--- src/rtl/variables.sv ---
// Shared LSU definitions: default widths and the access-size encoding.
package variables;

  localparam int DATA_WIDTH_DEF = 32;
  localparam int ADDR_WIDTH_DEF = 5;
  localparam int TAG_WIDTH_DEF  = 6;

  // Encoding 3 is reserved and behaves exactly like a full-word access.
  typedef enum logic [1:0] {
    SZ_BYTE = 2'd0,
    SZ_HALF = 2'd1,
    SZ_WORD = 2'd2,
    SZ_RSVD = 2'd3
  } size_e;

endpackage

--- src/rtl/lsu_be_ram.sv ---
// Data RAM: one word per address, per-byte write enables, registered read (read-before-write).
module lsu_be_ram #(
  parameter int DW = 32,
  parameter int AW = 5
)(
  input  logic             clk,
  input  logic             i_we,
  input  logic [DW/8-1:0]  i_be,
  input  logic [AW-1:0]    i_waddr,
  input  logic [DW-1:0]    i_wdata,
  input  logic [AW-1:0]    i_raddr,
  output logic [DW-1:0]    o_rdata
);

  logic [DW-1:0] r_mem [2**AW];
  logic [DW-1:0] r_rdata;

  always_ff @(posedge clk) begin
    r_rdata <= r_mem[i_raddr];
    if (i_we) begin
      for (int i = 0; i < DW / 8; i++) begin
        if (i_be[i]) r_mem[i_waddr][i*8 +: 8] <= i_wdata[i*8 +: 8];
      end
    end
  end

  assign o_rdata = r_rdata;

endmodule

--- src/rtl/lsu_pipe_exec_unit.sv ---
// Load/store execution unit: address calc + store write at accept, S1 RAM read, result register onto the CDB.
module lsu_pipe_exec_unit
  import variables::*;
#(
  parameter int DATA_WIDTH = DATA_WIDTH_DEF,
  parameter int ADDR_WIDTH = ADDR_WIDTH_DEF,
  parameter int TAG_WIDTH  = TAG_WIDTH_DEF
)(
  input  logic                  clk,
  input  logic                  rst,
  input  logic                  issue_valid,
  output logic                  issue_ready,
  input  logic                  issue_is_store,
  input  logic [1:0]            issue_size,
  input  logic                  issue_unsigned,
  input  logic [DATA_WIDTH-1:0] issue_rs_data,
  input  logic [DATA_WIDTH-1:0] issue_rt_data,
  input  logic [DATA_WIDTH-1:0] issue_imm,
  input  logic [TAG_WIDTH-1:0]  issue_rd_tag,
  input  logic                  flush,
  output logic                  cdb_valid,
  output logic [DATA_WIDTH-1:0] cdb_data,
  output logic [TAG_WIDTH-1:0]  cdb_tag,
  output logic                  cdb_exc,
  input  logic                  cdb_grant
);

  localparam int NB = DATA_WIDTH / 8;
  localparam int OW = $clog2(NB);

  logic [DATA_WIDTH-1:0] w_ea;
  logic [OW-1:0]         w_off;
  logic [ADDR_WIDTH-1:0] w_idx;
  logic [ADDR_WIDTH-1:0] w_raddr;
  size_e                 w_size;
  logic                  w_mis;
  logic                  w_acc;
  logic                  w_we;
  logic                  w_s1_adv;
  logic                  w_unused_ea;
  logic [NB-1:0]         w_be;
  logic [DATA_WIDTH-1:0] w_wdata;
  logic [DATA_WIDTH-1:0] w_rd_data;
  logic [DATA_WIDTH-1:0] w_shift;
  logic [DATA_WIDTH-1:0] w_load_data;

  logic                  r_s1_valid;
  logic [ADDR_WIDTH-1:0] r_s1_idx;
  logic [OW-1:0]         r_s1_off;
  size_e                 r_s1_size;
  logic                  r_s1_unsigned;
  logic [TAG_WIDTH-1:0]  r_s1_tag;
  logic                  r_s1_exc;

  logic                  r_res_valid;
  logic [DATA_WIDTH-1:0] r_res_data;
  logic [TAG_WIDTH-1:0]  r_res_tag;
  logic                  r_res_exc;

  assign w_ea        = issue_rs_data + issue_imm;
  assign w_off       = w_ea[OW-1:0];
  assign w_idx       = w_ea[OW +: ADDR_WIDTH];
  assign w_unused_ea = ^w_ea[DATA_WIDTH-1:OW+ADDR_WIDTH];
  assign w_size      = size_e'(issue_size);

  assign w_s1_adv    = !r_res_valid || cdb_grant;
  assign issue_ready = !rst && !flush && (!r_s1_valid || w_s1_adv);
  assign w_acc       = issue_valid && issue_ready;
  assign w_we        = w_acc && issue_is_store && !w_mis;
  // A stalled load keeps re-reading its own word so the data is fresh when it finally moves on.
  assign w_raddr     = (r_s1_valid && !w_s1_adv) ? r_s1_idx : w_idx;

  always_comb begin
    w_mis   = 1'b0;
    w_be    = '1;
    w_wdata = issue_rt_data;
    case (w_size)
      SZ_BYTE: begin
        w_be    = {{(NB-1){1'b0}}, 1'b1} << w_off;
        w_wdata = {NB{issue_rt_data[7:0]}};
      end
      SZ_HALF: begin
        w_mis   = w_off[0];
        w_be    = {{(NB-2){1'b0}}, 2'b11} << w_off;
        w_wdata = {(NB/2){issue_rt_data[15:0]}};
      end
      default: w_mis = (w_off != '0);
    endcase
  end

  lsu_be_ram #(
    .DW(DATA_WIDTH),
    .AW(ADDR_WIDTH)
  ) u_ram (
    .clk    (clk),
    .i_we   (w_we),
    .i_be   (w_be),
    .i_waddr(w_idx),
    .i_wdata(w_wdata),
    .i_raddr(w_raddr),
    .o_rdata(w_rd_data)
  );

  assign w_shift = w_rd_data >> {r_s1_off, 3'b000};

  always_comb begin
    w_load_data = w_shift;
    case (r_s1_size)
      SZ_BYTE: w_load_data = {{(DATA_WIDTH-8){!r_s1_unsigned && w_shift[7]}}, w_shift[7:0]};
      SZ_HALF: w_load_data = {{(DATA_WIDTH-16){!r_s1_unsigned && w_shift[15]}}, w_shift[15:0]};
      default: ;
    endcase
    if (r_s1_exc) w_load_data = '0;
  end

  always_ff @(posedge clk or posedge rst) begin
    if (rst) begin
      r_s1_valid    <= 1'b0;
      r_s1_idx      <= '0;
      r_s1_off      <= '0;
      r_s1_size     <= SZ_BYTE;
      r_s1_unsigned <= 1'b0;
      r_s1_tag      <= '0;
      r_s1_exc      <= 1'b0;
    end else if (flush) begin
      r_s1_valid <= 1'b0;
    end else if (w_acc) begin
      r_s1_valid    <= !issue_is_store;
      r_s1_idx      <= w_idx;
      r_s1_off      <= w_off;
      r_s1_size     <= w_size;
      r_s1_unsigned <= issue_unsigned;
      r_s1_tag      <= issue_rd_tag;
      r_s1_exc      <= w_mis;
    end else if (w_s1_adv) begin
      r_s1_valid <= 1'b0;
    end
  end

  always_ff @(posedge clk or posedge rst) begin
    if (rst) begin
      r_res_valid <= 1'b0;
      r_res_data  <= '0;
      r_res_tag   <= '0;
      r_res_exc   <= 1'b0;
    end else if (flush) begin
      r_res_valid <= 1'b0;
    end else if (w_s1_adv) begin
      r_res_valid <= r_s1_valid;
      if (r_s1_valid) begin
        r_res_data <= w_load_data;
        r_res_tag  <= r_s1_tag;
        r_res_exc  <= r_s1_exc;
      end
    end
  end

  assign cdb_valid = r_res_valid;
  assign cdb_data  = r_res_data;
  assign cdb_tag   = r_res_tag;
  assign cdb_exc   = r_res_exc;

endmodule

--- config.mk ---
export PLATFORM = ihp-sg13g2
export DESIGN_NAME = lsu_pipe_exec_unit
export DESIGN_NICKNAME = d
export VERILOG_FILES = /design/src/rtl/variables.sv /design/src/rtl/lsu_be_ram.sv /design/src/rtl/lsu_pipe_exec_unit.sv
export SDC_FILE = /design/constraint.sdc
export NUM_CORES = 1
export LEC_CHECK = 0
export BUFFER_PORTS_ARGS = -buffer_cell sg13g2_buf_2
export CAP_MARGIN = 20
export CORE_MARGIN = 20
export CORE_UTILIZATION = 50
export CTS_BUF_LIST = sg13g2_buf_4 sg13g2_buf_8
export CTS_CLUSTER_DIAMETER = 100
export CTS_CLUSTER_SIZE = 8
export DETAILED_ROUTE_END_ITERATION = 6
export PLACE_DENSITY = 0.81
export SLEW_MARGIN = 10
export SYNTH_ARGS = -nofsm -noshare
export SYNTH_HDL_FRONTEND = slang
export SYNTH_SLANG_ARGS = --single-unit
--- constraint.sdc ---
create_clock -name clk -period 5.8 [get_ports clk]
set_input_delay 0.29 -clock clk [delete_from_list [all_inputs] [get_ports clk]]
set_output_delay 0.29 -clock clk [all_outputs]
set_load 0.1 [all_outputs]
* After elaboration in Yosys (flattened, before gate mapping)
Memory sizes are Yosys's and may differ from the RTL's. A register that Yosys moved wholly into a read port is not among the register bits.
Index checks and enable logic that the tools add are counted.
** Word-level totals
- Register bits after elaboration :: 58
- Memory bits (writable) :: 1024
- Input bits :: 111
- Word-level logic and storage cells :: 67
- Memories :: 1
** Memory list
- u_ram.r_mem :: words 32, width 32, read ports 1, clocked after memory_dff 1, wr ports 1, line lsu_be_ram.sv:15 : logic [DW-1:0] r_mem [2**AW];
** Cells by class
- $add $sub $neg :: 1
- Equality and inequality tests :: 2
- Shift-type cells :: 3
- Muxes and demuxes :: 23
- Bitwise operators :: 1
- Reduce and logical (&&, ||, !) cells :: 25
** Operator list (number)
- $pmux W32 S2 :: 2
- $mux W32 :: 1
- $shr A32 B5 Y32 :: 1
- $mux W1 :: 17
- $logic_and A1 B1 Y1 :: 8
- $logic_not A1 Y1 :: 8
- $pmux W4 S2 :: 1
- $add A7 B7 Y7 :: 1
- $mux W5 :: 1
- $eq A2 B1 Y1 const B :: 2
- $logic_not A2 Y1 :: 2
- $reduce_bool A2 Y1 :: 2
- $shl A1 B2 Y4 const A :: 1
- $shl A2 B2 Y4 const A :: 1
- $reduce_and A3 Y1 :: 1
- $reduce_bool A3 Y1 :: 1
- $logic_or A1 B1 Y1 :: 2
- $pmux W1 S2 :: 1
- $reduce_and A2 Y1 :: 1
- $not A1 Y1 :: 1

* Longest topological paths before layout
Gate-level depths: netlist (run 1).
- Depth in word-level cells :: 9
- Depth in mapped cells :: 16
- Depth with buffers taken out :: 8

* Modules after synthesis
From an unflattened synthesis (run 1), not the netlist that was laid out.
** Second synthesis, totals
- Cell total of the unflattened synthesis :: 3724
- Area, all modules :: 98015.1 sq um
** Modules (own cells, without submodules)
- lsu_be_ram :: instances 1, cells each 3325, area an instance 91489.7 sq um, sequential area each 51732.2 sq um
- lsu_pipe_exec_unit :: instances 1, cells each 399, area an instance 6525.4 sq um, sequential area each 2841.4 sq um

* Worst setup path before layout (run 1)
No wires, ideal clock.
- Path type :: register -> register
- Start point :: reg r_res_valid, in the netlist cdb_valid
- End point :: mem u_ram.r_mem[24][16]
- Data arrival time :: 2.273 ns
- Data required time :: 5.678 ns
- Path slack :: 3.405 ns
- Cell stages (with the launch flop) :: 13
- Buffers on the path :: 4
- Cell sequence :: dfrbpq_1 > nor2b_1 > and2_1 > buf_4 > nor3_2 > nand4_1 > buf_2 > or2_1 > buf_4 > or2_1 > a221oi_1 > buf_8 > mux2_1
** Between the ends
- Longest elaborated chain between the ends :: 9
** Ends and longest elaborated chain
- start, declared :: line lsu_pipe_exec_unit.sv:55 : logic r_res_valid;
- start signal, assigned :: line lsu_pipe_exec_unit.sv:149 : r_res_valid <= r_s1_valid;
- $logic_not A1 Y1 :: line lsu_pipe_exec_unit.sv:66 : assign w_s1_adv = !r_res_valid || cdb_grant;
- $logic_or A1 B1 Y1 :: line lsu_pipe_exec_unit.sv:66
- $logic_or A1 B1 Y1 :: line lsu_pipe_exec_unit.sv:67 : assign issue_ready = !rst && !flush && (!r_s1_valid || w_s1_adv);
- $logic_and A1 B1 Y1 :: line lsu_pipe_exec_unit.sv:67
- net issue_ready :: line lsu_pipe_exec_unit.sv:12 : output logic issue_ready,
- $logic_and A1 B1 Y1 :: line lsu_pipe_exec_unit.sv:68 : assign w_acc = issue_valid && issue_ready;
- $logic_and A1 B1 Y1 (2 in a row) :: line lsu_pipe_exec_unit.sv:69 : assign w_we = w_acc && issue_is_store && !w_mis;
- $mux W1 :: line lsu_be_ram.sv:20 : if (i_we) begin
- $mux W1 (not written as such) :: line lsu_be_ram.sv:22 : if (i_be[i]) r_mem[i_waddr][i*8 +: 8] <= i_wdata[i*8 +: 8];
- end, declared :: line lsu_be_ram.sv:15
The timed path passes the listed nets, and every way through them passes these cells.

* Final worst setup path (run 1)
- Start point :: reg r_res_valid, in the netlist cdb_valid
- End point :: reg u_ram.r_rdata[18], in the netlist u_ram.o_rdata[18], read port of u_ram.r_mem
** Between the ends
- Longest elaborated chain between the ends :: 5
** Ends and longest elaborated chain
- $logic_not A1 Y1 :: line lsu_pipe_exec_unit.sv:66
- $logic_or A1 B1 Y1 :: line lsu_pipe_exec_unit.sv:66
- $logic_not A1 Y1 :: line lsu_pipe_exec_unit.sv:71 : assign w_raddr = (r_s1_valid && !w_s1_adv) ? r_s1_idx : w_idx;
- $logic_and A1 B1 Y1 :: line lsu_pipe_exec_unit.sv:71
- $mux W5 :: line lsu_pipe_exec_unit.sv:71
- end, declared :: line lsu_be_ram.sv:16 : logic [DW-1:0] r_rdata;
No other way between the ends.
A chain may end at the register's enable or synchronous reset.

==> impl.org, run 1 <==
** Outcome
- Status :: finished with violations
- The checks that failed: fanout limit.

** Die
- Die Area :: 233000 sq um
- From bottom edge to top edge, the die measures 483 um.
- Site row count :: 116
- IO Count :: 152
- Starting Density :: 50.6%
- Tapcell Cnt :: 0
- Horiz. Die Dim :: 483 um
- Floorplan core area :: 194000 sq um

** Synthesis
- Synth unique cells :: 36
- Xor/xnor cell area share of the yosys netlist :: 0.192%
- For this run, the number of Yosys warnings is 1.
- Top post-synthesis cells by count :: 1202 x mux2_1, 1114 x dfrbpq_1, 288 x mux4_1, 166 x buf_1, 110 x buf_8
- Gate Count Post-Synth :: 3517
- The largest total area in the synthesized netlist belongs to dfrbpq_1.
- Area share of and/or/nand/nor cells after synthesis :: 2.54%
- Summing the areas of all compound-gate instances in the mapped netlist gives 1.82% of the synthesized area.
- Ranked by total cell area, the synthesized netlist is headed by dfrbpq_1 56%, mux2_1 22%, mux4_1 11%, buf_8 2.6%, buf_4 1.4%.
- Post-synthesis average cell area :: 27.9 sq um
- Portion of the post-synthesis area used by sequential elements :: 55.6%
- Leading cell type by number of instances after synthesis :: mux2_1
- Cell Area, Synth :: 98100 sq um
- Summed over its instances, the top area cell type makes up 55.6% of the synthesized netlist area.
- Of the post-synthesis cell area, the part taken by muxes is 33.4%.
- In the synthesized netlist the dominant register cell turns out to be dfrbpq_1.
- Combinational family with the most area after synthesis :: multiplexers
- Number of storage elements in the synthesis netlist :: 1114

** Hold path
- The path class of the tightest hold or removal check is in -> reg.

** Clocking
- The clock passes through at most 4 buffers.
- CTS clock-pin slew for the worst setup and hold paths :: 0.03 ns
- The H-tree was split into 5 levels.
- The number of clock buffers added by TritonCTS is 189.
- For this design, the sink count on the clock tree is 1114.
- The cell sitting at the root of the clock tree is a buf_8.
- TritonCTS built the clock tree.
- At the later pin of the worst-skew pair, clock insertion delay measures 0.47 ns.
- Post-CTS Repair Setup Buffers :: 0

** Detailed routing
- Routed vias :: 30400
- Metal2 Wirelength :: 90600 um
- The first TritonRoute pass finished after 5 iterations.
- Total Metal4 wirelength after detailed routing :: 4330 um
- Total detailed-routing wirelength :: 173000 um
- Once detail routing completed, the nets flagged for antenna violations numbered 0.
- In the detailed route, the total length drawn on Metal3 is 78100 um.
- Using the TritonRoute via totals, the vias-per-cell ratio works out to 6.38.
- After detailed routing, the average wire length per cell comes to 36.3 um.
- Number of design rule violations left after detail routing :: 0
- Iteration-0 DRC count of the detailed router :: 1657

** Layout
- # nets final :: 4873
- Cell area after layout :: 108000 sq um
- Counting the fill cells in the layout gives 9382.
- Inserted Diodes :: 0
- After the flow finishes, the layout carries non-filler instances totaling 4775.
- Compared with the post-synthesis result, the final layout area differs by 9.95%.
- The post-route netlist has 7.71% of its cells at a drive strength greater than 1.

** Global route
- Maximum number of pins on one net before global-route repair :: 17
- Via count of the first global-routing pass :: 32500
- The initial antenna violation count was 2.
- Global-route wire length before repair :: 257000 um
- All-Layer GR Usage :: 9.41%
- Summed over all layers, the global routing overflow is 0.

** Setup path
- Register-to-register setup slack :: 2.66 ns
- Largest fanout on the critical path :: 8
- The worst setup path is launched from a flop.
- CP Class :: reg -> reg
- CP required :: 6.13 ns
- Kind of end point of the critical path :: flop
- Data arrives at the worst endpoint at 3.47 ns.

** Timing
- Peak clock frequency supported by timing :: 318 MHz
- Fin crit share :: 54.2%
- After routing, the total negative slack on setup checks comes to 0 ns.
- Setup repair after global routing left no endpoint under its margin.
- At the pin with the least slew margin, the transition time is 1.09 ns.
- The worst path in the final design needs a cycle of 3.14 ns, including I/O delays and setup.
- The max-slew violation count came to 0.
- Clock Skews :: 0.0264 ns
- The number of max-fanout violations in the final report was 1.
- Max-slew headroom :: 56.4%
- The final number of hold-violating endpoints was 0.
- Setup violations remaining at the end of the flow were counted as 0.

** Placed design
- Input and output buffers added on the ports amount to 101.
- Placed wire-length estimate :: 129000 um
- Final weighted congestion of routability-driven global placement :: 0.526
- Instance area at placement :: 103000 sq um
- Placed Cells incl. Taps :: 4559

** Power
- Overall power consumption after layout is estimated at 17.7 mW.
- The worst-case IR drop observed on VDD is 0.00444 V.
- Power per unit of standard cell area :: 164 nW/um^2
- For this design the static power due to leakage is 6090 nW.

** Run
- Max-cap check violation count :: 0
## routing by layer
| metal | part of all wire [%] | track usage (%) | vias up |
|---|---|---|---|
| Metal5 | 0.13 | 0 | - |
| Metal4 | 2.5 | 0.168 | 22 |
| Metal3 | 45 | 15.5 | 554 |
| Metal2 | 52 | 22.7 | 14300 |
| Metal1 | - | - | 15500 |
## repair_timing
action / in CTS / in global routing
endpoints found under the hold margin: 11 / 0
hold buffers: 12 / 0
gates resized for setup: 0 / 0
## critical path: stages (launching register included)
cell	delay, ns
dfrbpq_1	0.20
nor2b_1	0.18
and2_1	0.27
nor2_1	0.08
a21oi_1	0.46
buf_1	0.33
buf_1	0.24
buf_1	0.30
buf_1	0.31
mux4_1	0.21
mux2_1	0.18
mux4_1	0.22
## state kept, by name, indices dropped and copies added, names as in the netlist
register and count:
r_s1_off 2, r_s1_size 2, r_s1_valid 1, r_s1_idx 5
cdb_tag 6, r_s1_exc 1, r_s1_tag 6, cdb_exc 1
cdb_data 32, u_ram.r_mem 1024, u_ram.o_rdata 32, cdb_valid 1
r_s1_unsigned 1
## final timing paths
kind / to / from / cells after the start
setup reg to reg: u_ram.o_rdata[18] / cdb_valid / 11
min in group asynchronous: r_s1_valid / rst / 2
max in group asynchronous: r_s1_off[0] / rst / 4
hold reg to reg: r_s1_idx[0] / r_s1_idx[0] / 2
hold / removal: r_s1_size[0] / issue_size[0] / 2
setup / recovery: u_ram.o_rdata[18] / cdb_valid / 11
## power by group
part | switching, mW | internal (mW)
clock network | 1.96 | 2.57
registers | 0.131 | 10.9
logic | 0.955 | 1.19
## layout make-up
type | count | area [sq um] | share of cell area, %
clock buffers | 202 | 4760 | 4.42
clock inverters | 2 | 12.7 | 0.0118
inverters | 21 | 114 | 0.106
multi-input cells | 1941 | 37200 | 34.5
flip-flops and latches | 1114 | 54600 | 50.6
tie cells | 1056 | 7660 | 7.11
repair buffers | 439 | 3480 | 3.23
## cells by family after synthesis
group	after synthesis
flops	1114
mux	1490
compound gates	170
xor+xnor	13
buf+inv	461
simple gates	268
other cells	1
## placed cells by master (no fill, tap or decap)
cell type | synthesis | layout
a21o_1 | 4 | 4
a21oi_1 | 46 | 46
a221oi_1 | 32 | 32
a22oi_1 | 30 | 30
and2_1 | 10 | 10
and3_1 | 1 | 1
and4_1 | 2 | 2
buf_1 | 166 | 325
buf_2 | 61 | 102
buf_8 | 110 | 202
dfrbpq_1 | 1114 | 1114
dlygate4sd3_1 | 0 | 12
inv_1 | 21 | 22
inv_2 | 0 | 1
mux2_1 | 1202 | 1202
mux4_1 | 288 | 288
nand2_1 | 76 | 76
nand2_2 | 42 | 42
nand2b_1 | 11 | 11
nand3_1 | 6 | 6
nand3b_1 | 1 | 1
nand4_1 | 36 | 36
nor2_1 | 23 | 23
nor2_2 | 17 | 17
nor2b_1 | 13 | 13
nor3_1 | 2 | 2
nor3_2 | 2 | 2
nor4_2 | 1 | 1
o21ai_1 | 58 | 58
or2_1 | 20 | 20
or3_1 | 2 | 2
or3_2 | 1 | 1
or4_1 | 2 | 2
tiehi | 1 | 1056
xnor2_1 | 7 | 7
xor2_1 | 6 | 6
## stage by stage
| step | util (%) | hold WS [ns] | worst slack (ns) |
|---|---|---|---|
| final | 55.6 | 0.102 | 2.66 |
| after global routing | 55.6 | 0.00587 | 2.42 |
| after CTS | 55.6 | 0.0305 | 2.66 |
| after detailed placement | 53.0 | 0.278 | 2.37 |
| after global placement | 53.0 | 0.275 | 2.40 |
| after floorplan | - | 0.260 | 3.41 |
No activity file was read; power rests on OpenSTA's default activity.
==> run 2, diff against run 1 <==
--- a/config.mk
+++ b/config.mk
@@ -13,7 +13,7 @@
 export CTS_CLUSTER_DIAMETER = 100
 export CTS_CLUSTER_SIZE = 8
 export DETAILED_ROUTE_END_ITERATION = 6
-export PLACE_DENSITY = 0.81
+export PLACE_DENSITY = 0.84
 export SLEW_MARGIN = 10
 export SYNTH_ARGS = -nofsm -noshare
 export SYNTH_HDL_FRONTEND = slang
==> constraint.sdc (replaced) <==
create_clock -name clk -period 2.55 [get_ports clk]
set_input_delay 0.1275 -clock clk [delete_from_list [all_inputs] [get_ports clk]]
set_output_delay 0.1275 -clock clk [all_outputs]
set_load 0.1 [all_outputs]
==> impl.org, run 2 (synthesis results as in run 1) <==
** Setup path
- Largest fanout on the critical path :: 8
- Data on the critical path arrives at its endpoint at 2.78 ns.
- CP Class :: reg -> reg
- Kind of end point of the critical path :: flop
- CP required :: 2.88 ns
- Launching element type of the critical path :: flop

** Die
- Die boundary height :: 483 um
- For this configuration, the core starts out at a cell density of 50.6%.
- Tapcell Cnt :: 0
- The die covers 233000 sq um.
- In this run the standard cell core region covers 194000 sq um.
- Site row count :: 116
- Horiz. Die Dim :: 483 um
- For this design the top-level I/O count stands at 152.

** Timing
- Max-slew violation total from the final report :: 0
- Actual transition at the worst max-transition pin :: 0.982 ns
- Total setup violations reported at the end of the flow :: 0
- Peak clock frequency supported by timing :: 409 MHz
- After layout, the worst setup slack is 0.103 ns.
- Setup TNS :: 0 ns
- Time the final worst path needs with I/O delays and setup :: 2.45 ns
- Fin crit share :: 95.9%
- Number of hold violations in the final report :: 0
- Setup repair after global routing left no endpoint under its margin.
- Clock skew on the completed layout was measured at 0.0211 ns.
- Measured against its own limit, the worst slew margin works out to 60.8%.
- The number of max-fanout violations in the final report is 1.

** Detailed routing
- Total Metal4 wirelength after detailed routing :: 4390 um
- Routed vias :: 31200
- After detailed routing, the number of remaining DRC violations is 0.
- For this block, the routed nets add up to 178000 um of wire.
- Post-DRT Antenna Nets :: 0
- Using the TritonRoute via totals, the vias-per-cell ratio works out to 6.31.
- Iteration-0 DRC count of the detailed router :: 1565
- DR WL/cell :: 35.9 um
- Before antenna repair, the detailed router went through 5 iterations.
- Wire length on Metal3 :: 79100 um
- Metal2 Wirelength :: 93800 um

** Clocking
- The H-tree was split into 5 levels.
- The clock passes through at most 4 buffers.
- Total clock sinks :: 1114
- Buffers inserted during clock tree synthesis total 189.
- Once the clock tree was built, the setup fixing pass inserted 0 buffers.
- After clock tree synthesis, the clock-pin slew on the worst setup and hold paths is 0.03 ns.
- The cell sitting at the root of the clock tree is a buf_8.
- Clock latency on the worst-skew pair, taken at its later pin, is 0.46 ns.
- TritonCTS clock tree :: built

** Power
- The analysis attributes to cell leakage a power of 6020 nW.
- Max VDD drop :: 0.00420 V
- Power per unit of standard cell area :: 368 nW/um^2

** Placed design
- Placed Cells incl. Taps :: 4713
- OpenSTA, run right after detailed placement, puts the worst setup slack at 0.103 ns.
- Placed wire-length estimate :: 133000 um
- Routability-driven placement finished with a final weighted congestion of 0.534.
- During placement, the flow inserted port buffers numbering 101.

** Layout
- Multi-input gate area in the final layout :: 37200 sq um
- Finished Layout Cells :: 4941
- Inserted Diodes :: 0
- The layout has 9231 filler cells.
- The net count of the finished layout is 5041.
- Ratio of cells with drive above 1 in the final layout :: 9.53%
- Leading cell type in the layout, fill and taps excluded :: mux2_1
- Area growth from synthesis to final layout :: 11.7%
- Flip-flop count of the largest register after layout :: 1024
- Register with the most flip-flops :: u_ram.r_mem
- Across the whole layout, storage elements account for 54600 sq um.
- Most frequent cells in the layout :: 1202 x mux2_1, 1114 x dfrbpq_1, 1056 x tiehi, 375 x buf_1, 288 x mux4_1
- Once layout is complete, the utilization of the core stands at 56.5%.

** Global route
- In the global route stage, overall resource usage came out at 9.62%.
- Maximum number of pins on one net before global-route repair :: 17
- The number of global-route vias before repair is 33100.
- The initial antenna violation count is 1.
- Global-route wire length before repair :: 263000 um
- Total grt overflow :: 0

** Run
- Max-cap check violation count :: 0

** Hold path
- The min-delay analysis places its worst path in the category in -> reg.

** Outcome
- Violations in the final reports :: fanout limit
- Status :: finished with violations
==> run 2: metrics by stage <==
step	hold slack [ns]	power, mW	cell area [sq um]
final	0.0853	40.3	110000
after CTS	0.00971	40.2	110000
after global placement	0.275	30.1	104000
after floorplan	0.209	29.3	106000
after detailed placement	0.277	30.2	104000
after global routing	0.000938	41.2	110000
==> run 2: per-layer routing <==
layer	GRT usage, %	vias up	share of wire [%]
Metal1	-	15900	-
Metal2	23.5	14700	53
Metal3	15.6	637	45
Metal4	0.157	20	2.5
Metal5	0.0460	-	0.20
==> run 2: worst paths after layout <==
kind	startpoint	endpoint	slack, ns	cells past startpoint
worst max-delay path	cdb_valid	u_ram.r_mem[19][0]	0.10	8
worst max register to register	cdb_valid	u_ram.r_mem[19][0]	0.10	8
worst min-delay path	issue_rs_data[0]	r_s1_off[1]	0.09	4
min in group asynchronous	rst	cdb_data[5]	0.41	3
worst min register to register	cdb_data[27]	cdb_data[27]	0.29	2
max in group asynchronous	rst	cdb_data[12]	1.38	6
==> run 2: layout make-up <==
cell class              count  share of cell area [%]
clock buffers             201                    4.33
repair buffers            607                    4.79
clock inverters             1                  0.0166
tie cells                1056                    6.99
flip-flops and latches   1114                    49.8
inverters                  21                   0.104
multi-input cells        1941                    34.0
==> run 2: worst max-delay path, stage by stage, from the launching register on <==
cell      delay (ns)
dfrbpq_1        0.18
nor2b_1         0.11
and2_1          0.21
nor3_2          0.17
nand4_1         0.29
or2_1           0.21
nor2_2          0.08
nand4_1         0.78
mux2_1          0.29
==> run 2: what timing repair did <==
item | 4_1_cts | 5_1_grt
resized for setup | 0 | 0
hold buffers | 26 | 0
hold endpoints to repair | 42 | 0
==> run 2: power breakdown <==
group | internal [mW] | total, mW | switching, mW
Combinational | 2.82 | 5.05 | 2.23
Clock | 5.81 | 10.2 | 4.42
Sequential | 24.7 | 25.0 | 0.307
Total | 33.4 | 40.3 | 6.96
